`src/rtl/soc_miner_dma.sv`:
```
// Burst memory-to-memory copy engine on an AXI3 master; one burst in flight, read into buffer then written out.
// Address/data/response channels all honour valid/ready stalls; outputs are decoded from registered state only.
module soc_miner_dma #(
   parameter int ADDR_W    = 32,
   parameter int DATA_W    = 64,
   parameter int LEN_W     = 4,
   parameter int MAX_BURST = 16
) (
   input  logic              i_clk,
   input  logic              i_rst_n,
   input  logic              i_go,
   input  logic [ADDR_W-1:0] i_src_addr,
   input  logic [ADDR_W-1:0] i_dst_addr,
   input  logic [31:0]       i_length,
   output logic              o_busy,
   output logic              o_done,
   output logic              o_error,
   output logic              o_m_awvalid,
   input  logic              i_m_awready,
   output logic [ADDR_W-1:0] o_m_awaddr,
   output logic [LEN_W-1:0]  o_m_awlen,
   output logic              o_m_wvalid,
   input  logic              i_m_wready,
   output logic [DATA_W-1:0] o_m_wdata,
   output logic              o_m_wlast,
   input  logic              i_m_bvalid,
   output logic              o_m_bready,
   input  logic [1:0]        i_m_bresp,
   output logic              o_m_arvalid,
   input  logic              i_m_arready,
   output logic [ADDR_W-1:0] o_m_araddr,
   output logic [LEN_W-1:0]  o_m_arlen,
   input  logic              i_m_rvalid,
   output logic              o_m_rready,
   input  logic [DATA_W-1:0] i_m_rdata,
   input  logic              i_m_rlast,
   input  logic [1:0]        i_m_rresp
);
   localparam int BYTES = DATA_W / 8;
   localparam int BSH   = $clog2(BYTES);
   localparam int NW    = $clog2(MAX_BURST + 1);
   localparam int IW    = (MAX_BURST > 1) ? $clog2(MAX_BURST) : 1;
   localparam logic [NW-1:0] ONE = NW'(1);
   localparam logic [NW-1:0] CAP = NW'(MAX_BURST);

   typedef enum logic [2:0] {
      S_IDLE, S_RD_ADDR, S_RD_DATA, S_WR_ADDR, S_WR_DATA, S_WR_RESP, S_FINISH
   } state_t;

   state_t            r_state;
   state_t            w_next;
   logic [ADDR_W-1:0] r_src;
   logic [ADDR_W-1:0] r_dst;
   logic [31:0]       r_remain;
   logic [NW-1:0]     r_n;
   logic [NW-1:0]     r_cnt;
   logic              r_err;
   logic [DATA_W-1:0] r_buf [MAX_BURST];

   logic [12:0]       w_src_beats;
   logic [12:0]       w_dst_beats;
   logic [NW-1:0]     w_cap_rem;
   logic [NW-1:0]     w_cap_src;
   logic [NW-1:0]     w_cap_dst;
   logic [NW-1:0]     w_n;
   logic              w_rd_fire;
   logic              w_wr_fire;
   logic              w_wr_last;
   logic              w_b_fire;
   logic              w_b_err;
   logic              w_last_burst;

   function automatic logic [NW-1:0] f_cap(input logic [31:0] v);
      return (v > 32'(MAX_BURST)) ? CAP : v[NW-1:0];
   endfunction

   // Beats left before the next 4KB page on each side; a burst must never cross one.
   assign w_src_beats = (13'd4096 - {1'b0, r_src[11:0]}) >> BSH;
   assign w_dst_beats = (13'd4096 - {1'b0, r_dst[11:0]}) >> BSH;
   assign w_cap_rem   = f_cap(r_remain);
   assign w_cap_src   = f_cap(32'(w_src_beats));
   assign w_cap_dst   = f_cap(32'(w_dst_beats));

   always_comb begin
      w_n = w_cap_rem;
      if (w_cap_src < w_n) w_n = w_cap_src;
      if (w_cap_dst < w_n) w_n = w_cap_dst;
   end

   assign w_rd_fire    = (r_state == S_RD_DATA) && i_m_rvalid;
   assign w_wr_fire    = (r_state == S_WR_DATA) && i_m_wready;
   assign w_wr_last    = (r_cnt == r_n - ONE);
   assign w_b_fire     = (r_state == S_WR_RESP) && i_m_bvalid;
   assign w_b_err      = (i_m_bresp != 2'b00);
   assign w_last_burst = (r_remain == 32'(r_n)) || r_err || w_b_err;

   always_ff @(posedge i_clk or negedge i_rst_n) begin
      if (!i_rst_n) r_state <= S_IDLE;
      else          r_state <= w_next;
   end

   always_comb begin
      w_next = r_state;
      case (r_state)
         S_IDLE:    if (i_go) w_next = (i_length == 32'd0) ? S_FINISH : S_RD_ADDR;
         S_RD_ADDR: if (i_m_arready) w_next = S_RD_DATA;
         S_RD_DATA: if (w_rd_fire && i_m_rlast) w_next = S_WR_ADDR;
         S_WR_ADDR: if (i_m_awready) w_next = S_WR_DATA;
         S_WR_DATA: if (w_wr_fire && w_wr_last) w_next = S_WR_RESP;
         S_WR_RESP: if (w_b_fire) w_next = w_last_burst ? S_FINISH : S_RD_ADDR;
         S_FINISH:  w_next = S_IDLE;
         default:   w_next = S_IDLE;
      endcase
   end

   always_ff @(posedge i_clk or negedge i_rst_n) begin
      if (!i_rst_n) begin
         r_src    <= '0;
         r_dst    <= '0;
         r_remain <= '0;
         r_n      <= '0;
         r_cnt    <= '0;
         r_err    <= 1'b0;
      end else begin
         if (r_state == S_IDLE && i_go) begin
            r_src    <= i_src_addr;
            r_dst    <= i_dst_addr;
            r_remain <= i_length;
            r_err    <= 1'b0;
         end
         if (r_state == S_RD_ADDR && i_m_arready) begin
            r_n   <= w_n;
            r_cnt <= '0;
         end
         if (w_rd_fire) begin
            if (r_cnt != '1) r_cnt <= r_cnt + ONE;
            if (i_m_rresp != 2'b00 || (i_m_rlast && (r_cnt + ONE) != r_n)) r_err <= 1'b1;
         end
         if (r_state == S_WR_ADDR && i_m_awready) r_cnt <= '0;
         if (w_wr_fire) r_cnt <= r_cnt + ONE;
         if (w_b_fire) begin
            r_src    <= r_src + (ADDR_W'(r_n) << BSH);
            r_dst    <= r_dst + (ADDR_W'(r_n) << BSH);
            r_remain <= r_remain - 32'(r_n);
            if (w_b_err) r_err <= 1'b1;
         end
      end
   end

   // Beats past the buffer depth (malformed slave) are dropped; the rlast count check flags them.
   always_ff @(posedge i_clk) begin
      if (w_rd_fire && r_cnt < CAP) r_buf[r_cnt[IW-1:0]] <= i_m_rdata;
   end

   always_comb begin
      o_m_arvalid = 1'b0;
      o_m_araddr  = '0;
      o_m_arlen   = '0;
      o_m_rready  = 1'b0;
      o_m_awvalid = 1'b0;
      o_m_awaddr  = '0;
      o_m_awlen   = '0;
      o_m_wvalid  = 1'b0;
      o_m_wdata   = '0;
      o_m_wlast   = 1'b0;
      o_m_bready  = 1'b0;
      o_done      = 1'b0;
      case (r_state)
         S_RD_ADDR: begin
            o_m_arvalid = 1'b1;
            o_m_araddr  = r_src;
            o_m_arlen   = LEN_W'(w_n - ONE);
         end
         S_RD_DATA: o_m_rready = 1'b1;
         S_WR_ADDR: begin
            o_m_awvalid = 1'b1;
            o_m_awaddr  = r_dst;
            o_m_awlen   = LEN_W'(r_n - ONE);
         end
         S_WR_DATA: begin
            o_m_wvalid = 1'b1;
            o_m_wdata  = r_buf[r_cnt[IW-1:0]];
            o_m_wlast  = w_wr_last;
         end
         S_WR_RESP: o_m_bready = 1'b1;
         S_FINISH:  o_done     = 1'b1;
         default:   o_done     = 1'b0;
      endcase
   end

   assign o_busy  = (r_state != S_IDLE) && (r_state != S_FINISH);
   assign o_error = r_err;

endmodule

```
`config.mk`:
```
export PLATFORM = asap7
export DESIGN_NAME = soc_miner_dma
export DESIGN_NICKNAME = d
export VERILOG_FILES = /design/src/rtl/soc_miner_dma.sv
export SDC_FILE = /design/constraint.sdc
export NUM_CORES = 1
export LEC_CHECK = 0
export BUFFER_PORTS_ARGS = -buffer_cell BUFx2_ASAP7_75t_R
export CAP_MARGIN = 0
export CORE_MARGIN = 0.5
export CORE_UTILIZATION = 62
export CORNER = TC
export CTS_CLUSTER_SIZE = 28
export DETAILED_ROUTE_END_ITERATION = 8
export PLACE_DENSITY = 0.83
export SYNTH_ARGS = -nofsm -noshare
export SYNTH_HDL_FRONTEND = slang
export SYNTH_SLANG_ARGS = --single-unit
export TNS_END_PERCENT = 100
```
`constraint.sdc`:
```
# times in ps, capacitances in fF
create_clock -name i_clk -period 810 [get_ports i_clk]
set_input_delay 40.5 -clock i_clk [delete_from_list [all_inputs] [get_ports i_clk]]
set_output_delay 40.5 -clock i_clk [all_outputs]
set_load 10 [all_outputs]
```
==> metrics.cfg, run 1 <==
[run_status]
status = finished, final reports clean

[cts]
clkSinkCount = 1134
cts_hold_buf = 604
cts_post_setup_buffers_inserted = 0
tritoncts = built
cts_buffers = 58
insertion_delay_ps = 115
cts_max_path_buffers = 3
cts_resized = 0
clk_pin_slew_ps = 19
h-tree-depth = 2
cts-root-buf = BUFx8

[timing]
max_freq_mhz = 1300
rsz0062_at_grt = false
fin_crit_ps = 770
setup-tns-final_ps = 0
max_slew.worst_pin.slew_ps = 293
post-route-period-util = 0.951
finalHoldViolCount = 0
setup_viol = 0
slew_headroom = 0.0838
timing.hold.ws_ps = 7.80
maxSlewViolCount = 0
clock_skew_ps = 14.7

[layout]
antenna_cells = 0
design_area_um2 = 886
final_nets = 7369
drive_gt1_frac = 0.265
syn_to_final_growth_pct = 9.24

[die]
die_h_um = 37.2
rows = 133
die_area_um2 = 1380
die_w_um = 37.2
ios = 318
coreArea_um2 = 1300
start_util = 0.626

[synthesis]
netlist_area_um2 = 811
synth_top_area_share = 0.368
async_reset_ff_frac = 0.0970
ys_types = 42
ys_seq_area_frac = 0.420
yosys_register_bits = 1134
ys.flop_type = DFFHQNx1
syn_inst = 6585
syn_area_per_cell_um2 = 0.123
yosys.area.top_type = DFFHQNx1
yosys_warnings = 1
yosys-top-cells-area = DFFHQNx1, AO21x1, NOR2x1

[setup_path]
path_class = reg2reg
crit_chain = INVx1, FAx1, INVx1, FAx1, INVx1, FAx1, INVx1, FAx1, OR5x1, OR3x1, OR5x1, OR5x1, OR4x1, OR3x1, NOR2x1, AND2x2, AO32x1, BUFx2, AO21x2
crit_path_max_incr_delay_ps = 81
arrival_ps = 862
critPathTopFamily = simple AND/OR/NAND/NOR gates
cp.buffers_inverters = 5
crit_fanout = 7
crit_path_end_kind = flip-flop
worstSetupStartpointType = flip-flop
cp.required_ps = 902
cp_slowest_cell = DFFASRHQNx1

[route]
wl_um = 17900
vias_per_cell = 7.85
antenna_left = 0
drtIter0Drc = 1734
vias = 59400
top_layer_used = M7
drc = 0
drt-pass1-iter-count = 6
wl_m2_um = 6040
wl_m3_um = 8940
m4_length_um = 2350
wire_per_inst_um = 2.37

[worst_hold_path]
hp-class = in2reg

[global_route]
grt_use_total = 0.151
grt_first_pass_wirelength_um = 27400
grt_pass1_vias = 53400
grt_max_degree = 178
grt_overflow = 0

[power_and_ir_drop]
power_mw = 7.42
vdd_ir_drop_max_mv = 4.43
leakage_nw = 783
power_density_nw_per_um2 = 8380

[placed_design]
place_area_um2 = 817
gp_congestion = 0.601
portBuffers = 317
dp.final_hpwl_um = 9570

[job]
drv_cap = 0

==> synth_stat cells, types with 9 or more instances <==
cell type / number
AND5x1: 9
OR4x1: 16
AND3x1: 147
OR3x1: 268
NOR2x1: 1094
FAx1: 10
INVx1: 635
AO32x1: 54
NAND2x1: 520
AO22x1: 12
DFFHQNx1: 1024
AOI21x1: 18
OR2x2: 23
OR5x1: 11
OA211x2: 528
XNOR2x2: 23
DFFASRHQNx1: 110
AND2x2: 116
AND4x1: 23
BUFx2: 564
OAI21x1: 22
OA31x2: 11
AO221x1: 23
AO21x1: 1197
OA21x2: 87
==> report_power, final <==
group	leakage (nW)	switching [mW]	internal, mW
clock	36.6	0.586	0.583
combinational	506	1.58	1.69
sequential	240	0.433	2.55
total	783	2.60	4.82
==> cell type report <==
cell class | count | area (um2)
fill | 6295 | 410
tie | 110 | 4.81
timing repair buffer | 1000 | 77.0
sequential | 1134 | 340
clock buffer | 88 | 22.2
clock inverter | 21 | 2.64
inverter | 635 | 27.9
multi-input combinational | 4247 | 401
tap | 333 | 9.71
==> metal layers <==
layer / vias up / track usage
M1: 22900 / -
M2: 31500 / 0.357
M3: 4427 / 0.319
M4: 592 / 0.0239
M5: 10 / 0.0315
M6: 6 / 0.000632
M7: - / 0.00112
==> logic make-up after synthesis <==
| family | Yosys count | synth area share |
|---|---|---|
| buffers and inverters | 1203 | 0.0855 |
| AO/OA/AOI/OAI | 1972 | 0.243 |
| other | 1 | 0.0000540 |
| adder cells (fa/ha/maj) | 14 | 0.00317 |
| AND/OR/NAND/NOR | 2236 | 0.244 |
| XOR/XNOR | 25 | 0.00495 |
| flip-flops | 1134 | 0.420 |
==> metrics by stage <==
stage / worst slack, ps / utilization / instances
detailed placement: 78.3 / 0.630 / 6855
floorplan: 111 / - / 6694
CTS: 50.6 / 0.684 / 7568
finish: 39.6 / 0.684 / 7568
global route: 19.5 / 0.684 / 7568
global placement: 89.5 / 0.630 / 6855
==> cell usage in the layout, fill, tap and decap left out, drive strengths merged, types with 116 or more instances in the layout <==
cell       n
NOR2    1094
AND3     147
AND2     116
BUF     1088
INV      653
OA211    528
AO21    1199
OR3      268
DFFHQN  1024
NAND2    520
==> state kept, by name, indices dropped and copies added (netlist names) <==
| register | cells |
|---|---|
| r_buf | 1024 |
| r_dst | 32 |
| r_remain | 32 |
| r_src | 32 |
| r_cnt | 5 |
| r_n | 5 |
| r_state | 3 |
| o_error | 1 |
==> tightest hold or removal path, cell delays in order <==
cell    delay (ps)
BUFx2           16
BUFx2           19
BUFx2           20
AND2x2          20
AO21x1          18
==> path summary, 6_finish.rpt <==
path	startpoint	endpoint	slack (ps)	depth (start not counted)
setup reg to reg	r_n[1]	r_dst[31]	40	19
max in group asynchronous	i_rst_n	r_dst[26]	700	5
hold / removal	i_m_rdata[52]	r_buf[0][52]	8	5
setup / recovery	r_n[1]	r_dst[31]	40	19
hold reg to reg	r_remain[7]	r_remain[7]	65	1
min in group asynchronous	i_rst_n	o_error	17	5
(Power assumes the default switching activity.)
==> run 2, diff against run 1 <==
--- a/config.mk
+++ b/config.mk
@@ -10,9 +10,12 @@
 export CORE_MARGIN = 0.5
 export CORE_UTILIZATION = 62
 export CORNER = TC
+export CTS_BUF_LIST = BUFx4_ASAP7_75t_R BUFx8_ASAP7_75t_R BUFx16f_ASAP7_75t_R
 export CTS_CLUSTER_SIZE = 28
 export DETAILED_ROUTE_END_ITERATION = 8
+export HOLD_SLACK_MARGIN = 15.0
 export PLACE_DENSITY = 0.83
+export SKIP_CTS_REPAIR_TIMING = 1
 export SYNTH_ARGS = -nofsm -noshare
 export SYNTH_HDL_FRONTEND = slang
 export SYNTH_SLANG_ARGS = --single-unit
==> run 2 against run 1 <==
  * First-iteration DRC count up 2.9%
  * Fmax down 4.9%
  * Clock-buffer cell count down 13
  * Setup slack worse by 39 ps
  * Critical path type unchanged
  * Sequential power about the same
  * Combinational power up 2%
  * Global-route usage down 0.82 points
  * Die area unchanged
  * Via count up 1.7%
  * Total power up 0.65%
  * Wire length up 2.5%
  * Largest power group unchanged
  * Non-clock buffer count up 113
==> metrics.cfg, run 2 (synthesis results as in run 1) <==
[run_status]
status = finished, final reports clean  ; unchanged

[timing]
post-route-period-util = 1.00  ; was 0.951
fin_crit_ps = 810  ; was 770 ps
max_freq_mhz = 1240  ; was 1300 MHz
max_slew.worst_pin.slew_ps = 312  ; was 293 ps
clock_skew_ps = 17.0  ; was 14.7 ps
setup-tns-final_ps = 0  ; unchanged
slew_headroom = 0.0255  ; was 0.0838
setup_viol = 0  ; unchanged
maxSlewViolCount = 0  ; unchanged
finalHoldViolCount = 0  ; unchanged

[global_route]
grt_pass1_vias = 50000  ; was 53,400
grt_max_degree = 178  ; unchanged
grt_first_pass_wirelength_um = 25900  ; was 27,400 um
grt_overflow = 0  ; unchanged
grt_use_total = 0.142  ; was 0.151

[setup_path]
cp.required_ps = 903  ; was 902 ps
crit_chain = INVx1, FAx1, INVx1, FAx1, INVx1, FAx1, INVx1, FAx1, OR5x1, OR3x1, OR5x1, OR5x1, OR4x1, OR3x1, NOR2x1, AND2x2, AO32x1, BUFx2, AO21x2, BUFx2  ; was INVx1, FAx1, INVx1, FAx1, INVx1, FAx1, INVx1, FAx1, OR5x1, OR3x1, OR5x1, OR5x1, OR4x1, OR3x1, NOR2x1, AND2x2, AO32x1, BUFx2, AO21x2
crit_path_max_incr_delay_ps = 85  ; was 81 ps
reg2reg_from = r_n[1]  ; unchanged
arrival_ps = 903  ; was 862 ps
critPathTopFamily = simple AND/OR/NAND/NOR gates  ; unchanged
cp.buffers_inverters = 6  ; was 5
crit_fanout = 7  ; unchanged
reg2reg_slack_ps = 0.3  ; was 40 ps
reg2regPathDepth = 20  ; was 19
worstSetupStartpointType = flip-flop  ; unchanged
crit_path_end_kind = flip-flop  ; unchanged
path_class = reg2reg  ; unchanged
timing.rr.end = r_dst[31]  ; unchanged
cp_slowest_cell = DFFASRHQNx1  ; unchanged

[cts]
tritoncts = built  ; unchanged
insertion_delay_ps = 117  ; was 115 ps
h-tree-depth = 2  ; unchanged
clkSinkCount = 1134  ; unchanged
clk_pin_slew_ps = 19  ; about the same
cts-root-buf = BUFx8  ; unchanged
cts_buffers = 58  ; unchanged
cts_max_path_buffers = 3  ; unchanged

[die]
ios = 318  ; unchanged
coreArea_um2 = 1300  ; unchanged
rows = 133  ; unchanged
die_h_um = 37.2  ; unchanged
die_area_um2 = 1380  ; unchanged
die_w_um = 37.2  ; unchanged
start_util = 0.626  ; unchanged

[worst_hold_path]
min_path_cells = 5  ; unchanged
hold_end = r_buf[10][59]  ; was r_buf[0][52]
hp-class = in2reg  ; unchanged
hp-start = i_m_rdata[59]  ; was i_m_rdata[52]

[placed_design]
portBuffers = 317  ; unchanged
gp_congestion = 0.601  ; unchanged
dp.final_hpwl_um = 9570  ; unchanged

[layout]
mostFrequentLayoutCell = AO21x1  ; unchanged
layout_common_cells = AO21x1, NOR2x1, BUFx2  ; was AO21x1, NOR2x1, DFFHQNx1
largest_register_ffs = 1024  ; unchanged
final_nets = 7482  ; was 7,369
antenna_cells = 0  ; unchanged
num-fill-cells = 6150  ; was 6,295
syn_to_final_growth_pct = 10.1  ; was 9.24%
drive_gt1_frac = 0.276  ; was 0.265

[route]
wire_per_inst_um = 2.39  ; was 2.37 um
antenna_left = 0  ; unchanged
drtIter0Drc = 1785  ; was 1,734
wl_um = 18400  ; was 17,900 um
drt-pass1-iter-count = 4  ; was 6
drc = 0  ; unchanged
vias_per_cell = 7.87  ; was 7.85
vias = 60400  ; was 59,400

[power_and_ir_drop]
switching_share = 0.352  ; was 0.350
internal_power_mw = 4.83  ; was 4.82 mW
power_frac_seq = 0.400  ; was 0.402
leakage_nw = 790  ; was 783 nW
p_sw_mw = 2.63  ; was 2.60 mW
power_mw = 7.46  ; was 7.42 mW
p_clk_frac = 0.151  ; was 0.158
p_comb_frac = 0.449  ; was 0.440
vdd_ir_drop_max_mv = 4.52  ; was 4.43 mV
power_density_nw_per_um2 = 8360  ; was 8380 nW/um2

[job]
drv_cap = 0  ; unchanged

==> run 2: cell count changes in the layout (fill, tap and decap cells not counted) <==
cell	previous run	this run
INVx2	0	13
BUFx4	0	8
BUFx2	928	1033
BUFx10	20	7
BUFx4f	9	0
BUFx8	5	14
==> run 2: worst reg2reg max path, stage by stage (launching register included) <==
cell and delay [ps]:
DFFASRHQNx1 85, INVx1 35, FAx1 28, INVx1 20, FAx1 21, INVx1 24
FAx1 29, INVx1 26, FAx1 46, OR5x1 75, OR3x1 49, OR5x1 72
OR5x1 64, OR4x1 52, OR3x1 44, NOR2x1 22, AND2x2 24, AO32x1 23
BUFx2 20, AO21x2 15, BUFx2 17
==> run 2: power groups by stage <==
stage          logic [mW]  registers [mW]  clock network [mW]
2_1_floorplan        2.84            2.98                   0
3_3_place_gp         3.07            3.03                   0
3_5_place_dp         3.09            3.03                   0
4_1_cts              3.11            2.98                1.13
5_1_grt              3.47            3.01                1.18
6_report             3.35            2.98                1.13
==> run 2: final cells by class <==
type,count,area (um2),area share
flip-flops and latches,1134,340,0.381
clock buffers,75,20.3,0.0227
repair buffers,1113,85.3,0.0955
clock inverters,34,3.40,0.00381
multi-input cells,4247,401,0.449
well taps,333,9.71,0.0109
tie cells,110,4.81,0.00539
inverters,635,27.9,0.0312
==> run 2: how the worst max path moves through the flow <==
stage	from	end	cells after the start	slack (ps)
2_1_floorplan	r_n[1]	r_dst[31]	19	111
3_3_place_gp	r_n[1]	r_dst[31]	18	89
4_1_cts	r_n[1]	r_dst[31]	18	66
6_report	r_n[1]	r_dst[31]	20	0.3
5_1_grt	r_n[1]	r_dst[31]	20	-19
3_5_place_dp	r_n[1]	r_dst[31]	18	78
==> run 2: through the flow <==
stage          hold WS (ps)  setup slack, ps  utilization  instance area [um2]  instances
2_1_floorplan          19.3              111            -                  815       6694
3_3_place_gp           61.3             89.5        0.630                  817       6855
3_5_place_dp           60.6             78.3        0.630                  817       6855
4_1_cts               -68.7             66.1        0.649                  840       6964
5_1_grt                14.7            -18.9        0.689                  893       7681
6_report               20.5            0.312        0.689                  893       7681
==> run 2: metal layers <==
metal	share of wire	GRT usage	routed length [um]
M2	0.33	0.342	6030
M3	0.51	0.297	9280
M4	0.13	0.0246	2460
M5	0.031	0.0301	572
M6	0.000054	0	1
M7	0.00065	0	12
